### src/rtl/handshake_rr_arbiter_if.sv
// Shared bundle for the round-robin arbiter: N upstream valid/ready requesters
// and one downstream valid/ready channel tagged with the source index.
interface handshake_rr_arbiter_if #(
  parameter int N  = 4,
  parameter int DW = 32,
  parameter int IW = $clog2(N)
);
  logic [N-1:0]    req_valid;
  logic [N-1:0]    req_ready;
  logic [N*DW-1:0] req_data;
  logic            out_valid;
  logic            out_ready;
  logic [DW-1:0]   out_data;
  logic [IW-1:0]   out_id;
  logic            busy;

  modport master (
    output req_valid, req_data, out_ready,
    input  req_ready, out_valid, out_data, out_id, busy
  );

  modport slave (
    input  req_valid, req_data, out_ready,
    output req_ready, out_valid, out_data, out_id, busy
  );
endinterface

### src/rtl/handshake_rr_arbiter.sv
// Round-robin arbiter: grants one requester per cycle into a one-entry
// registered output stage that carries the winning word and its source index.
module handshake_rr_arbiter #(
  parameter int N  = 4,
  parameter int DW = 32,
  parameter int IW = $clog2(N)
) (
  input logic                  clk,
  input logic                  rst,
  handshake_rr_arbiter_if.slave bus
);

  logic [IW-1:0] ptr_q, ptr_d;
  logic          out_valid_q, out_valid_d;
  logic [DW-1:0] out_data_q, out_data_d;
  logic [IW-1:0] out_id_q, out_id_d;

  logic          slot_free_s;
  logic          found_s;
  logic          accept_s;
  logic [IW-1:0] win_s;
  logic [IW:0]   idx_s;
  logic [N-1:0]  grant_s;
  logic [DW-1:0] win_data_s;

  assign slot_free_s = !out_valid_q || bus.out_ready;
  assign accept_s    = !rst && slot_free_s && found_s;

  // Winner search: first valid index from ptr upward, wrapping at N (not 2**IW)
  always_comb begin
    found_s = 1'b0;
    win_s   = {IW{1'b0}};
    idx_s   = {(IW+1){1'b0}};
    for (int k = 0; k < N; k++) begin
      idx_s = {1'b0, ptr_q} + (IW+1)'(k);
      if (idx_s >= (IW+1)'(N)) begin
        idx_s = idx_s - (IW+1)'(N);
      end else begin
        idx_s = idx_s;
      end
      if (!found_s && bus.req_valid[idx_s[IW-1:0]]) begin
        found_s = 1'b1;
        win_s   = idx_s[IW-1:0];
      end else begin
        found_s = found_s;
        win_s   = win_s;
      end
    end
  end

  // One-hot grant and winning-word mux; the grant never looks at req_data
  always_comb begin
    grant_s    = {N{1'b0}};
    win_data_s = {DW{1'b0}};
    for (int i = 0; i < N; i++) begin
      if (win_s == IW'(i)) begin
        grant_s[i] = accept_s;
        win_data_s = bus.req_data[i*DW +: DW];
      end else begin
        grant_s[i] = 1'b0;
        win_data_s = win_data_s;
      end
    end
  end

  // Output stage next state: accept beats drain, backpressure freezes everything
  always_comb begin
    ptr_d       = ptr_q;
    out_valid_d = out_valid_q;
    out_data_d  = out_data_q;
    out_id_d    = out_id_q;
    if (accept_s) begin
      out_valid_d = 1'b1;
      out_data_d  = win_data_s;
      out_id_d    = win_s;
      if (win_s == IW'(N-1)) begin
        ptr_d = {IW{1'b0}};
      end else begin
        ptr_d = win_s + IW'(1'b1);
      end
    end else if (out_valid_q && bus.out_ready) begin
      out_valid_d = 1'b0;
    end else begin
      out_valid_d = out_valid_q;
    end
  end

  // State registers with synchronous reset that discards any held word
  always_ff @(posedge clk) begin
    if (rst) begin
      ptr_q       <= {IW{1'b0}};
      out_valid_q <= 1'b0;
      out_data_q  <= {DW{1'b0}};
      out_id_q    <= {IW{1'b0}};
    end else begin
      ptr_q       <= ptr_d;
      out_valid_q <= out_valid_d;
      out_data_q  <= out_data_d;
      out_id_q    <= out_id_d;
    end
  end

  assign bus.req_ready = grant_s;
  assign bus.out_valid = out_valid_q;
  assign bus.out_data  = out_data_q;
  assign bus.out_id    = out_id_q;
  assign bus.busy      = (|bus.req_valid) || out_valid_q;

endmodule

### src/flat_wrapper.sv
// flat-port wrapper written by rule: the top's interface ports become plain ports
module handshake_rr_arbiter_flat 
#(
  parameter int N  = 4,
  parameter int DW = 32,
  parameter int IW = $clog2(N)
)
  (clk, rst, bus_req_valid, bus_req_data, bus_out_ready, bus_req_ready, bus_out_valid, bus_out_data, bus_out_id, bus_busy);
  handshake_rr_arbiter_if #(.N(N), .DW(DW), .IW(IW)) bus_i ();
  input logic clk;
  input logic rst;
  input wire logic [$bits(bus_i.req_valid)-1:0] bus_req_valid;
  input wire logic [$bits(bus_i.req_data)-1:0] bus_req_data;
  input wire logic [$bits(bus_i.out_ready)-1:0] bus_out_ready;
  output wire logic [$bits(bus_i.req_ready)-1:0] bus_req_ready;
  output wire logic [$bits(bus_i.out_valid)-1:0] bus_out_valid;
  output wire logic [$bits(bus_i.out_data)-1:0] bus_out_data;
  output wire logic [$bits(bus_i.out_id)-1:0] bus_out_id;
  output wire logic [$bits(bus_i.busy)-1:0] bus_busy;
  assign bus_i.req_valid = bus_req_valid;
  assign bus_i.req_data = bus_req_data;
  assign bus_i.out_ready = bus_out_ready;
  assign bus_req_ready = bus_i.req_ready;
  assign bus_out_valid = bus_i.out_valid;
  assign bus_out_data = bus_i.out_data;
  assign bus_out_id = bus_i.out_id;
  assign bus_busy = bus_i.busy;
  handshake_rr_arbiter #(.N(N), .DW(DW), .IW(IW)) u_core (.clk(clk), .rst(rst), .bus(bus_i));
endmodule
### config.mk
export PLATFORM = ihp-sg13g2
export DESIGN_NAME = handshake_rr_arbiter_flat
export DESIGN_NICKNAME = d
export VERILOG_FILES = /design/src/rtl/handshake_rr_arbiter_if.sv /design/src/rtl/handshake_rr_arbiter.sv /design/src/flat_wrapper.sv
export SDC_FILE = /design/constraint.sdc
export NUM_CORES = 1
export LEC_CHECK = 0
export BUFFER_PORTS_ARGS = -buffer_cell sg13g2_buf_2
export CAP_MARGIN = 25
export CORE_UTILIZATION = 44
export CTS_CLUSTER_DIAMETER = 50
export DETAILED_ROUTE_END_ITERATION = 10
export PLACE_DENSITY = 0.78
export SYNTH_ARGS = -nofsm -noshare
export SYNTH_HDL_FRONTEND = slang
export SYNTH_SLANG_ARGS = --single-unit
### constraint.sdc
create_clock -name clk -period 1.3 [get_ports clk]
set_clock_uncertainty 0.1 [all_clocks]
set_input_delay 0.13 -clock clk [delete_from_list [all_inputs] [get_ports clk]]
set_output_delay 0.13 -clock clk [all_outputs]
set_load 0.005 [all_outputs]
After elaboration in Yosys (flattened, before gate mapping)
Index checks and enable logic that the tools add are counted. W data, S select, Z words.

Register bits: 37. Bits in latches: 0. RAM bits: 0. Bits in read-only memories: 0. Input port bits: 135. Output and inout port bits: 40. Word-level logic and storage cells: 70. Memories kept: 0.

$add $sub $neg: 8. $mul: 0. Div/mod/pow operators: 0. Order comparisons: 8. Equal/unequal tests: 3. Shifts and indexed selects: 0. Mux-type cells: 31. Bitwise operators: 0. Reductions and logical operators: 16.

Operators with widths (number): $mux W32 (4); $mux W2 (9); $mux W1 (14); $lt A2 B3 Y1 const B (4); $ge A3 B3 Y1 const B (3); $bmux W1 S2 (4); $sub A2 B1 Y2 const B (4); $add A2 B2 Y3 const B (2); $logic_and A1 B1 Y1 (6); $logic_not A1 Y1 (5); $eq A2 B2 Y1 const B (2); $reduce_or A4 Y1 (1); $add A2 B1 Y3 const B (1); $ge A2 B3 Y1 const B (1); $add A2 B1 Y2 const B (1); $eq A2 B1 Y1 const B (1); $logic_not A2 Y1 (1); $logic_or A1 B1 Y1 (2); $reduce_bool A2 Y1 (1).

Longest topological paths before layout
Gate-level depths: netlist of run 1.

Depth after elaboration: 19. Mapped depth: 9. Depth with buffers taken out: 5.

Least setup slack after synthesis of run 1
No wires, ideal clock.

Path type: register to register. Start point: register u_core.ptr_q[1]. End point: register u_core.out_data_q[25] (netlist: u_core.bus.out_data[25]). Library setup time: 121 ps. Arrival: 1011 ps. Required time: 1079 ps. Path slack: 67 ps. Stages on the path, launching flop included: 10. Path buffers: 4. Clock period less this slack: 1233 ps. Cell sequence: dfrbpq_1 > buf_8 > nand2_1 > a221oi_1 > buf_4 > buf_8 > buf_4 > nand3b_1 > a21oi_1 > or3_1.

Cells in the longest elaborated chain, start to end: 19. Elaborated cells between the ends (all ways): 46. Those cells by class: add/sub (7); order compare (4); eq/ne (3); mux (24); reduce/logical (8).

Ends and longest elaborated chain: from (decl) (line handshake_rr_arbiter.sv:13) `logic [IW-1:0] ptr_q, ptr_d;`; from (signal assigned) (line handshake_rr_arbiter.sv:91) `ptr_q <= {IW{1'b0}};`; from (signal assigned) (line handshake_rr_arbiter.sv:96) `ptr_q <= ptr_d;`; parallel branches: the longest is 19 deep, another holds $add A2 B1 Y3; to (signal assigned) (line handshake_rr_arbiter.sv:93) `out_data_q <= {DW{1'b0}};`; to (signal assigned) (line handshake_rr_arbiter.sv:98) `out_data_q <= out_data_d;`; to (decl) (line handshake_rr_arbiter.sv:15) `logic [DW-1:0] out_data_q, out_data_d;`.

Several ways; the timed one is not identified. The select of a mux whose other input is x is not followed. A chain may end at the register's enable or synchronous reset.

Final worst setup path of run 1
Start point: register u_core.ptr_q[0]. End point: output port bus_req_ready[1].

Cells in the longest elaborated chain, start to end: 16. Elaborated cells between the ends (all ways): 40. Those cells by class: add/sub (7); order compare (4); eq/ne (1); mux (21); reduce/logical (7).

Ends and longest elaborated chain: parallel branches: the longest is 15 deep, another holds $add A2 B1 Y3; $mux W1 * (line handshake_rr_arbiter.sv:56) `if (win_s == IW'(i)) begin`; to (decl) (line flat_wrapper.sv:15) `output wire logic [$bits(bus_i.req_ready)-1:0] bus_req_ready;`.

Every way passes the cells marked *. The select of a mux whose other input is x is not followed.

==> results of run 1 <==
kinds of logic after synthesis:
kind of cell / after synthesis
AOI/OAI and AO/OA: 138
DFF: 37
and+or+nand+nor: 160
buffers and inverters: 53
other: 1
xor gates and xnor gates: 1
what timing repair did:
item,CTS,global route
endpoints found under the hold margin,0,1
gates resized for setup,46,56
setup buffers,25,11
setup endpoints to repair,38,38
hold buffers,0,1
pin swaps,36,48
placed cells by master (no fill, tap or decap):
cell,instances
a21oi_2,5
a221oi_1,33
nor2b_1,5
inv_1,5
buf_8,45
nand2_1,3
nand4_1,1
nand3b_1,64
nor2_2,5
a21oi_1,32
nor3_2,3
and2_1,32
buf_4,15
xnor2_1,1
nand2b_1,4
o21ai_1,68
nor2b_2,2
buf_16,15
inv_2,2
or3_1,32
nor3_1,2
tiehi,37
nand2_2,1
or2_1,2
and3_1,1
buf_2,199
nor4_2,1
dfrbpq_2,2
dlygate4sd3_1,1
buf_1,49
nor2_1,2
dfrbpq_1,35
worst min-delay path, stage by stage:
cell and delay [ns]:
buf_2 0.07, buf_1 0.13, a21oi_1 0.05
power breakdown:
| part | internal [W] | switching (W) |
|---|---|---|
| Combinational | 0.00108 | 0.000741 |
| Clock | 0.000261 | 0.000286 |
| Sequential | 0.00179 | 0.0000684 |
| Total | 0.00313 | 0.00110 |
cell type report:
class / instances / share of cell area
inverters: 4 / 0.00265
flip-flops and latches: 37 / 0.189
tie cells: 37 / 0.0280
multi-input cells: 299 / 0.347
clock inverters: 3 / 0.00170
repair buffers: 315 / 0.418
clock buffers: 9 / 0.0136
sequential cells by signal (all words and copies together), names as in the netlist:
name,flops
u_core.bus.out_data,32
u_core.bus.out_id,2
u_core.bus.out_valid,1
u_core.ptr_q,2
metrics by stage:
step,hold WS (ns),cells,power (W),util,setup TNS (ns)
floorplan,0.166,426,0.00254,-,0
global placement,0.209,655,0.00320,0.664,-2.54
detailed placement,0.223,659,0.00325,0.666,-6.72
CTS,0.00779,695,0.00397,0.717,-1.98
global route,0.0729,704,0.00444,0.772,-6.35
finish,0.0876,704,0.00423,0.772,-3.11
worst min path at each step:
stage | to | start | cells past startpoint
final | u_core.bus.out_valid$_SDFFE_PP0P_ | rst | 3
after detailed placement | u_core.bus.out_valid$_SDFFE_PP0P_ | u_core.bus.out_valid$_SDFFE_PP0P_ | 2
after CTS | u_core.bus.out_valid$_SDFFE_PP0P_ | bus_out_ready | 3
after global routing | u_core.bus.out_valid$_SDFFE_PP0P_ | rst | 3
after global placement | u_core.bus.out_valid$_SDFFE_PP0P_ | u_core.bus.out_valid$_SDFFE_PP0P_ | 2
after floorplan | u_core.bus.out_valid$_SDFFE_PP0P_ | bus_out_ready | 2
layer usage:
layer / share of wire / GRT usage / vias up
Metal5: 0.00046 / 0 / -
Metal4: 0.063 / 0.00334 / 2
Metal3: 0.40 / 0.160 / 205
Metal2: 0.53 / 0.289 / 1968
Metal1: - / - / 2068
==> impl_metrics.env, run 1 <==
export IMPL_status="finished with violations"
export IMPL_violations="negative setup slack"
export IMPL_crit_fanout=5
export IMPL_dieArea_um2=22100
export IMPL_gr_usage_all_layers=0.109
export IMPL_grt_ovfl_total=0
export IMPL_critPathTopFamily="buffers and inverters"
export IMPL_routedWlPerCell_um=27.7
export IMPL_cp_arrival_ns=1.26
export IMPL_final_area_um2=9590
export IMPL_slowest_stage="dfrbpq_2"
export IMPL_drt_total_wl_um=19500
export IMPL_vias_per_cell=6.03
export IMPL_hold_viol=0
export IMPL_synth_xor_area_frac=0.00256
export IMPL_drt_iter0_drc=358
export IMPL_synthToLayoutAreaGrowth_pct=68.9
export IMPL_dr_wl_metal4_um=1220
export IMPL_place_area_um2=8270
export IMPL_ff_latch_area_um2=1820
export IMPL_synth_top_cells_by_count="o21ai_1, nand3b_1, dfrbpq_1"
export IMPL_worstSetupPathType="flop to primary output"
export IMPL_crit_end="bus_req_ready[1]"
export IMPL_rr_startpoint="u_core.ptr_q[0]$_SDFFE_PP0P_"
export IMPL_route_metal3_wl_um=7870
export IMPL_clk_latency_ns=0.23
export IMPL_power_density_nw_per_um2=441
export IMPL_drc=0
export IMPL_crit_buf_inv=6
export IMPL_synth_top_area_frac=0.319
export IMPL_multi_input_area_um2=3320
export IMPL_num_vias=4243
export IMPL_grt_max_degree=9
export IMPL_ir_worst_vdd_mv=6.37
export IMPL_dieHeight_um=149
export IMPL_post_dp_hpwl_um=14700
export IMPL_syn_inst=390
export IMPL_cts_tree="done"
export IMPL_drv_fanout=0
export IMPL_drv_slew=0
export IMPL_gp_congestion=0.580
export IMPL_tightestPinTransition_ns=0.204
export IMPL_crit_cells=9
export IMPL_hold_class="primary input to flop"
export IMPL_root_buffer="buf_4"
export IMPL_fin_ws_ns=-0.188
export IMPL_min_period_ns=1.49
export IMPL_rsz0062_at_grt="true"
export IMPL_numPortBuffers=174
export IMPL_die_width_um=149
export IMPL_cp_required_ns=1.07
export IMPL_r2r_setup_slack_ns=-0.18
export IMPL_core_um2=12400
export IMPL_ant_nets=0
export IMPL_start_util=0.457
export IMPL_fin_nets=838
export IMPL_pre_cts_ws_ns=-0.320
export IMPL_synth_most_common_cell="o21ai_1"
export IMPL_synth_area_top_cells="dfrbpq_1, nand3b_1, o21ai_1"
export IMPL_max_slew_margin=0.919
export IMPL_rr_worst_depth=11
export IMPL_cts_clk_slew_worst_paths_ns=0.04
export IMPL_grt_pass1_wl_um=27500
export IMPL_taps=0
export IMPL_startpoint="u_core.ptr_q[0]$_SDFFE_PP0P_"
export IMPL_antenna_found_initial=0
export IMPL_grt_pass1_vias=4172
export IMPL_syn_area_um2=5670
export IMPL_drtPass1Iterations=5
export IMPL_cts_buffers=9
export IMPL_synth_seq_cells=37
export IMPL_synthMuxAreaShare=0
export IMPL_io_pins=175
export IMPL_setup_viol=36
export IMPL_synth_comb_area_leader="simple AND/OR/NAND/NOR gates"
export IMPL_cp_slowest_stage_delay_ns=0.23
export IMPL_drive_gt1_frac=0.419
export IMPL_endpoint_kind="primary output"
export IMPL_cts_htree_levels=3
export IMPL_yosysTopAreaCell="dfrbpq_1"
export IMPL_startpoint_type="flop"
export IMPL_fmax_mhz=672
export IMPL_maxCapViolCount=0
export IMPL_ys_seq_area_frac=0.319
export IMPL_antenna_cells=0
export IMPL_fillers=525
export IMPL_synth_flop_cell="dfrbpq_1"
export IMPL_post_route_period_util=1.14
export IMPL_wl_metal2_um=10400
export IMPL_yosys_area_share_simple=0.319
export IMPL_synth_distinct_cells=26
export IMPL_crit_path_cell_trace="inv_2 -> a221oi_1 -> buf_2 -> buf_8 -> buf_16 -> buf_16 -> nor2_2 -> nor2_2 -> buf_2"
export IMPL_r2r_end="u_core.bus.out_data[21]$_SDFFE_PP0P_"
export IMPL_avgSynthCellArea_um2=14.5
export IMPL_clk_path_buf_depth=2
export IMPL_clock_sinks=37
export IMPL_rows=29
export IMPL_p_leak_nw=280
export IMPL_yosys_warnings=1
export IMPL_synth_compound_area_frac=0.253
Note: power is estimated with default switching activity, not from simulation.
==> inputs of run 2 (changes only) <==
--- a/config.mk
+++ b/config.mk
@@ -14,3 +14,4 @@
 export SYNTH_ARGS = -nofsm -noshare
 export SYNTH_HDL_FRONTEND = slang
 export SYNTH_SLANG_ARGS = --single-unit
+export TNS_END_PERCENT = 10
==> impl_metrics.env, run 2 (same netlist as run 1, synthesis figures left out) <==
export IMPL_placedCellCount=659
export IMPL_hold_viol=0
export IMPL_max_slew_margin=0.924
export IMPL_drv_slew=0
export IMPL_power_density_nw_per_um2=444
export IMPL_min_period_ns=1.45
export IMPL_cp_arrival_ns=1.46
export IMPL_crit_path_cell_trace="inv_2 -> a221oi_1 -> buf_2 -> buf_8 -> buf_16 -> buf_1 -> buf_2 -> o21ai_1 -> a221oi_1 -> or3_1"
export IMPL_core_um2=12400
export IMPL_numPortBuffers=174
export IMPL_root_buffer="buf_4"
export IMPL_vias_per_cell=5.84
export IMPL_taps=0
export IMPL_cp_slowest_stage_delay_ns=0.22
export IMPL_worstSetupPathType="flop to flop"
export IMPL_pwr_share_clk=0.138
export IMPL_switchingPower_w=0.00102
export IMPL_cts_buffers=9
export IMPL_setup_viol=38
export IMPL_drc=0
export IMPL_endpoint_kind="flop"
export IMPL_gp_congestion=0.580
export IMPL_cts_clk_slew_worst_paths_ns=0.05
export IMPL_routedWlPerCell_um=26.2
export IMPL_drive_gt1_frac=0.396
export IMPL_dieHeight_um=149
export IMPL_gr_usage_all_layers=0.108
export IMPL_fin_ws_ns=-0.155
export IMPL_die_width_um=149
export IMPL_clk_latency_ns=0.22
export IMPL_fin_nets=824
export IMPL_layout_cells_non_filler=690
export IMPL_crit_buf_inv=6
export IMPL_num_vias=4027
export IMPL_p_comb_frac=0.390
export IMPL_drv_fanout=0
export IMPL_hold_class="primary input to flop"
export IMPL_maxCapViolCount=0
export IMPL_antenna_found_initial=0
export IMPL_slowest_stage="dfrbpq_2"
export IMPL_p_sw_frac=0.259
export IMPL_crit_fanout=6
export IMPL_tightestPinTransition_ns=0.191
export IMPL_cts_hold_buffers=0
export IMPL_postLayoutCoreUtil=0.711
export IMPL_dieArea_um2=22100
export IMPL_io_pins=175
export IMPL_violations="negative setup slack"
export IMPL_grt_pass1_wl_um=27300
export IMPL_drt_total_wl_um=18100
export IMPL_drtPass1Iterations=4
export IMPL_clk_path_buf_depth=2
export IMPL_start_util=0.457
export IMPL_ir_worst_vdd_mv=4.98
export IMPL_grt_ovfl_total=0
export IMPL_grt_max_degree=9
export IMPL_status="finished with violations"
export IMPL_layout_commonest_cell="buf_2"
export IMPL_post_dp_hpwl_um=14700
export IMPL_largest_register_ffs=32
export IMPL_startpoint_type="flop"
export IMPL_grt_pass1_vias=4155
export IMPL_drt_iter0_drc=300
export IMPL_cp_required_ns=1.31
export IMPL_cts_htree_levels=3
export IMPL_holdWs_ns=0.0272
export IMPL_power_frac_seq=0.472
export IMPL_mostFrequentLayoutCells="buf_2, o21ai_1, nand3b_1, buf_1, tiehi"
export IMPL_ant_nets=0
export IMPL_pre_cts_ws_ns=-0.320
export IMPL_cts_tree="done"
export IMPL_clock_sinks=37
export IMPL_fmax_mhz=687
export IMPL_synthToLayoutAreaGrowth_pct=55.5
export IMPL_antenna_cells=0
export IMPL_post_route_period_util=1.12
export IMPL_p_leak_nw=295
export IMPL_rows=29
export IMPL_rsz0062_at_grt="true"
export IMPL_critPathTopFamily="buffers and inverters"
export IMPL_p_int_w=0.00291
[run 2: changes by cell type in the layout (fill, tap and decap cells not counted), moves of 2 or more]
cell	delta
buf_4	+6
buf_16	-12
buf_8	-14
buf_2	-2
buf_1	+9
[run 2: metal layers]
metal	vias up	wire length, µm	part of all wire	global-route usage
Metal2	1825	9570	0.53	0.284
Metal5	-	0	0	0
Metal3	166	7400	0.41	0.158
Metal4	0	1080	0.060	0.00605
Metal1	2036	-	-	-
[run 2: power groups by stage]
stage,Combinational [W],Clock [W],Sequential [W]
after floorplan,0.000690,0,0.00185
after global placement,0.00134,0,0.00186
after detailed placement,0.00138,0,0.00187
after CTS,0.00148,0.000566,0.00185
after global routing,0.00165,0.000623,0.00187
final,0.00153,0.000542,0.00185
[run 2: worst paths after layout]
path / start / end / slack [ns] / cells past startpoint
min: bus_out_ready / u_core.bus.out_valid$_SDFFE_PP0P_ / 0.03 / 3
max: u_core.ptr_q[0]$_SDFFE_PP0P_ / u_core.bus.out_data[18]$_SDFFE_PP0P_ / -0.15 / 10
min reg2reg: u_core.bus.out_valid$_SDFFE_PP0P_ / u_core.bus.out_valid$_SDFFE_PP0P_ / 0.23 / 2
max reg2reg: u_core.ptr_q[0]$_SDFFE_PP0P_ / u_core.bus.out_data[18]$_SDFFE_PP0P_ / -0.15 / 10
[run 2: area by class of cell]
class,instances,area [µm²]
clock inverter,3,16.3
multi-input combinational,299,3320
clock buffer,9,131
timing repair buffer,301,3250
inverter,4,23.6
sequential,37,1820
tie,37,269
fill,610,3590
[run 2: worst register-to-register path, delay by kind of cell, from the launching register on]
kind                   cells  stage delay (ns)
AO/OA/AOI/OAI              3             0.39
buffers and inverters      6             0.52
flip-flops                 1             0.22
AND/OR/NAND/NOR            1             0.11
[run 2: stage by stage]
stage	instance area, µm²	TNS, ns	power (W)
final	8830	-3.16	0.00392
after detailed placement	8270	-6.72	0.00325
after global routing	8830	-6.99	0.00414
after floorplan	5930	0	0.00254
after global placement	8240	-2.54	0.00320
after CTS	8700	-1.99	0.00389
[run 2: timing repair]
action | in CTS | in global routing
endpoints found under the hold margin | 0 | 0
gates cloned | 0 | 0
pin swaps | 11 | 16
endpoints found under the setup margin | 38 | 38
setup buffers | 13 | 6
gates resized for setup | 31 | 14
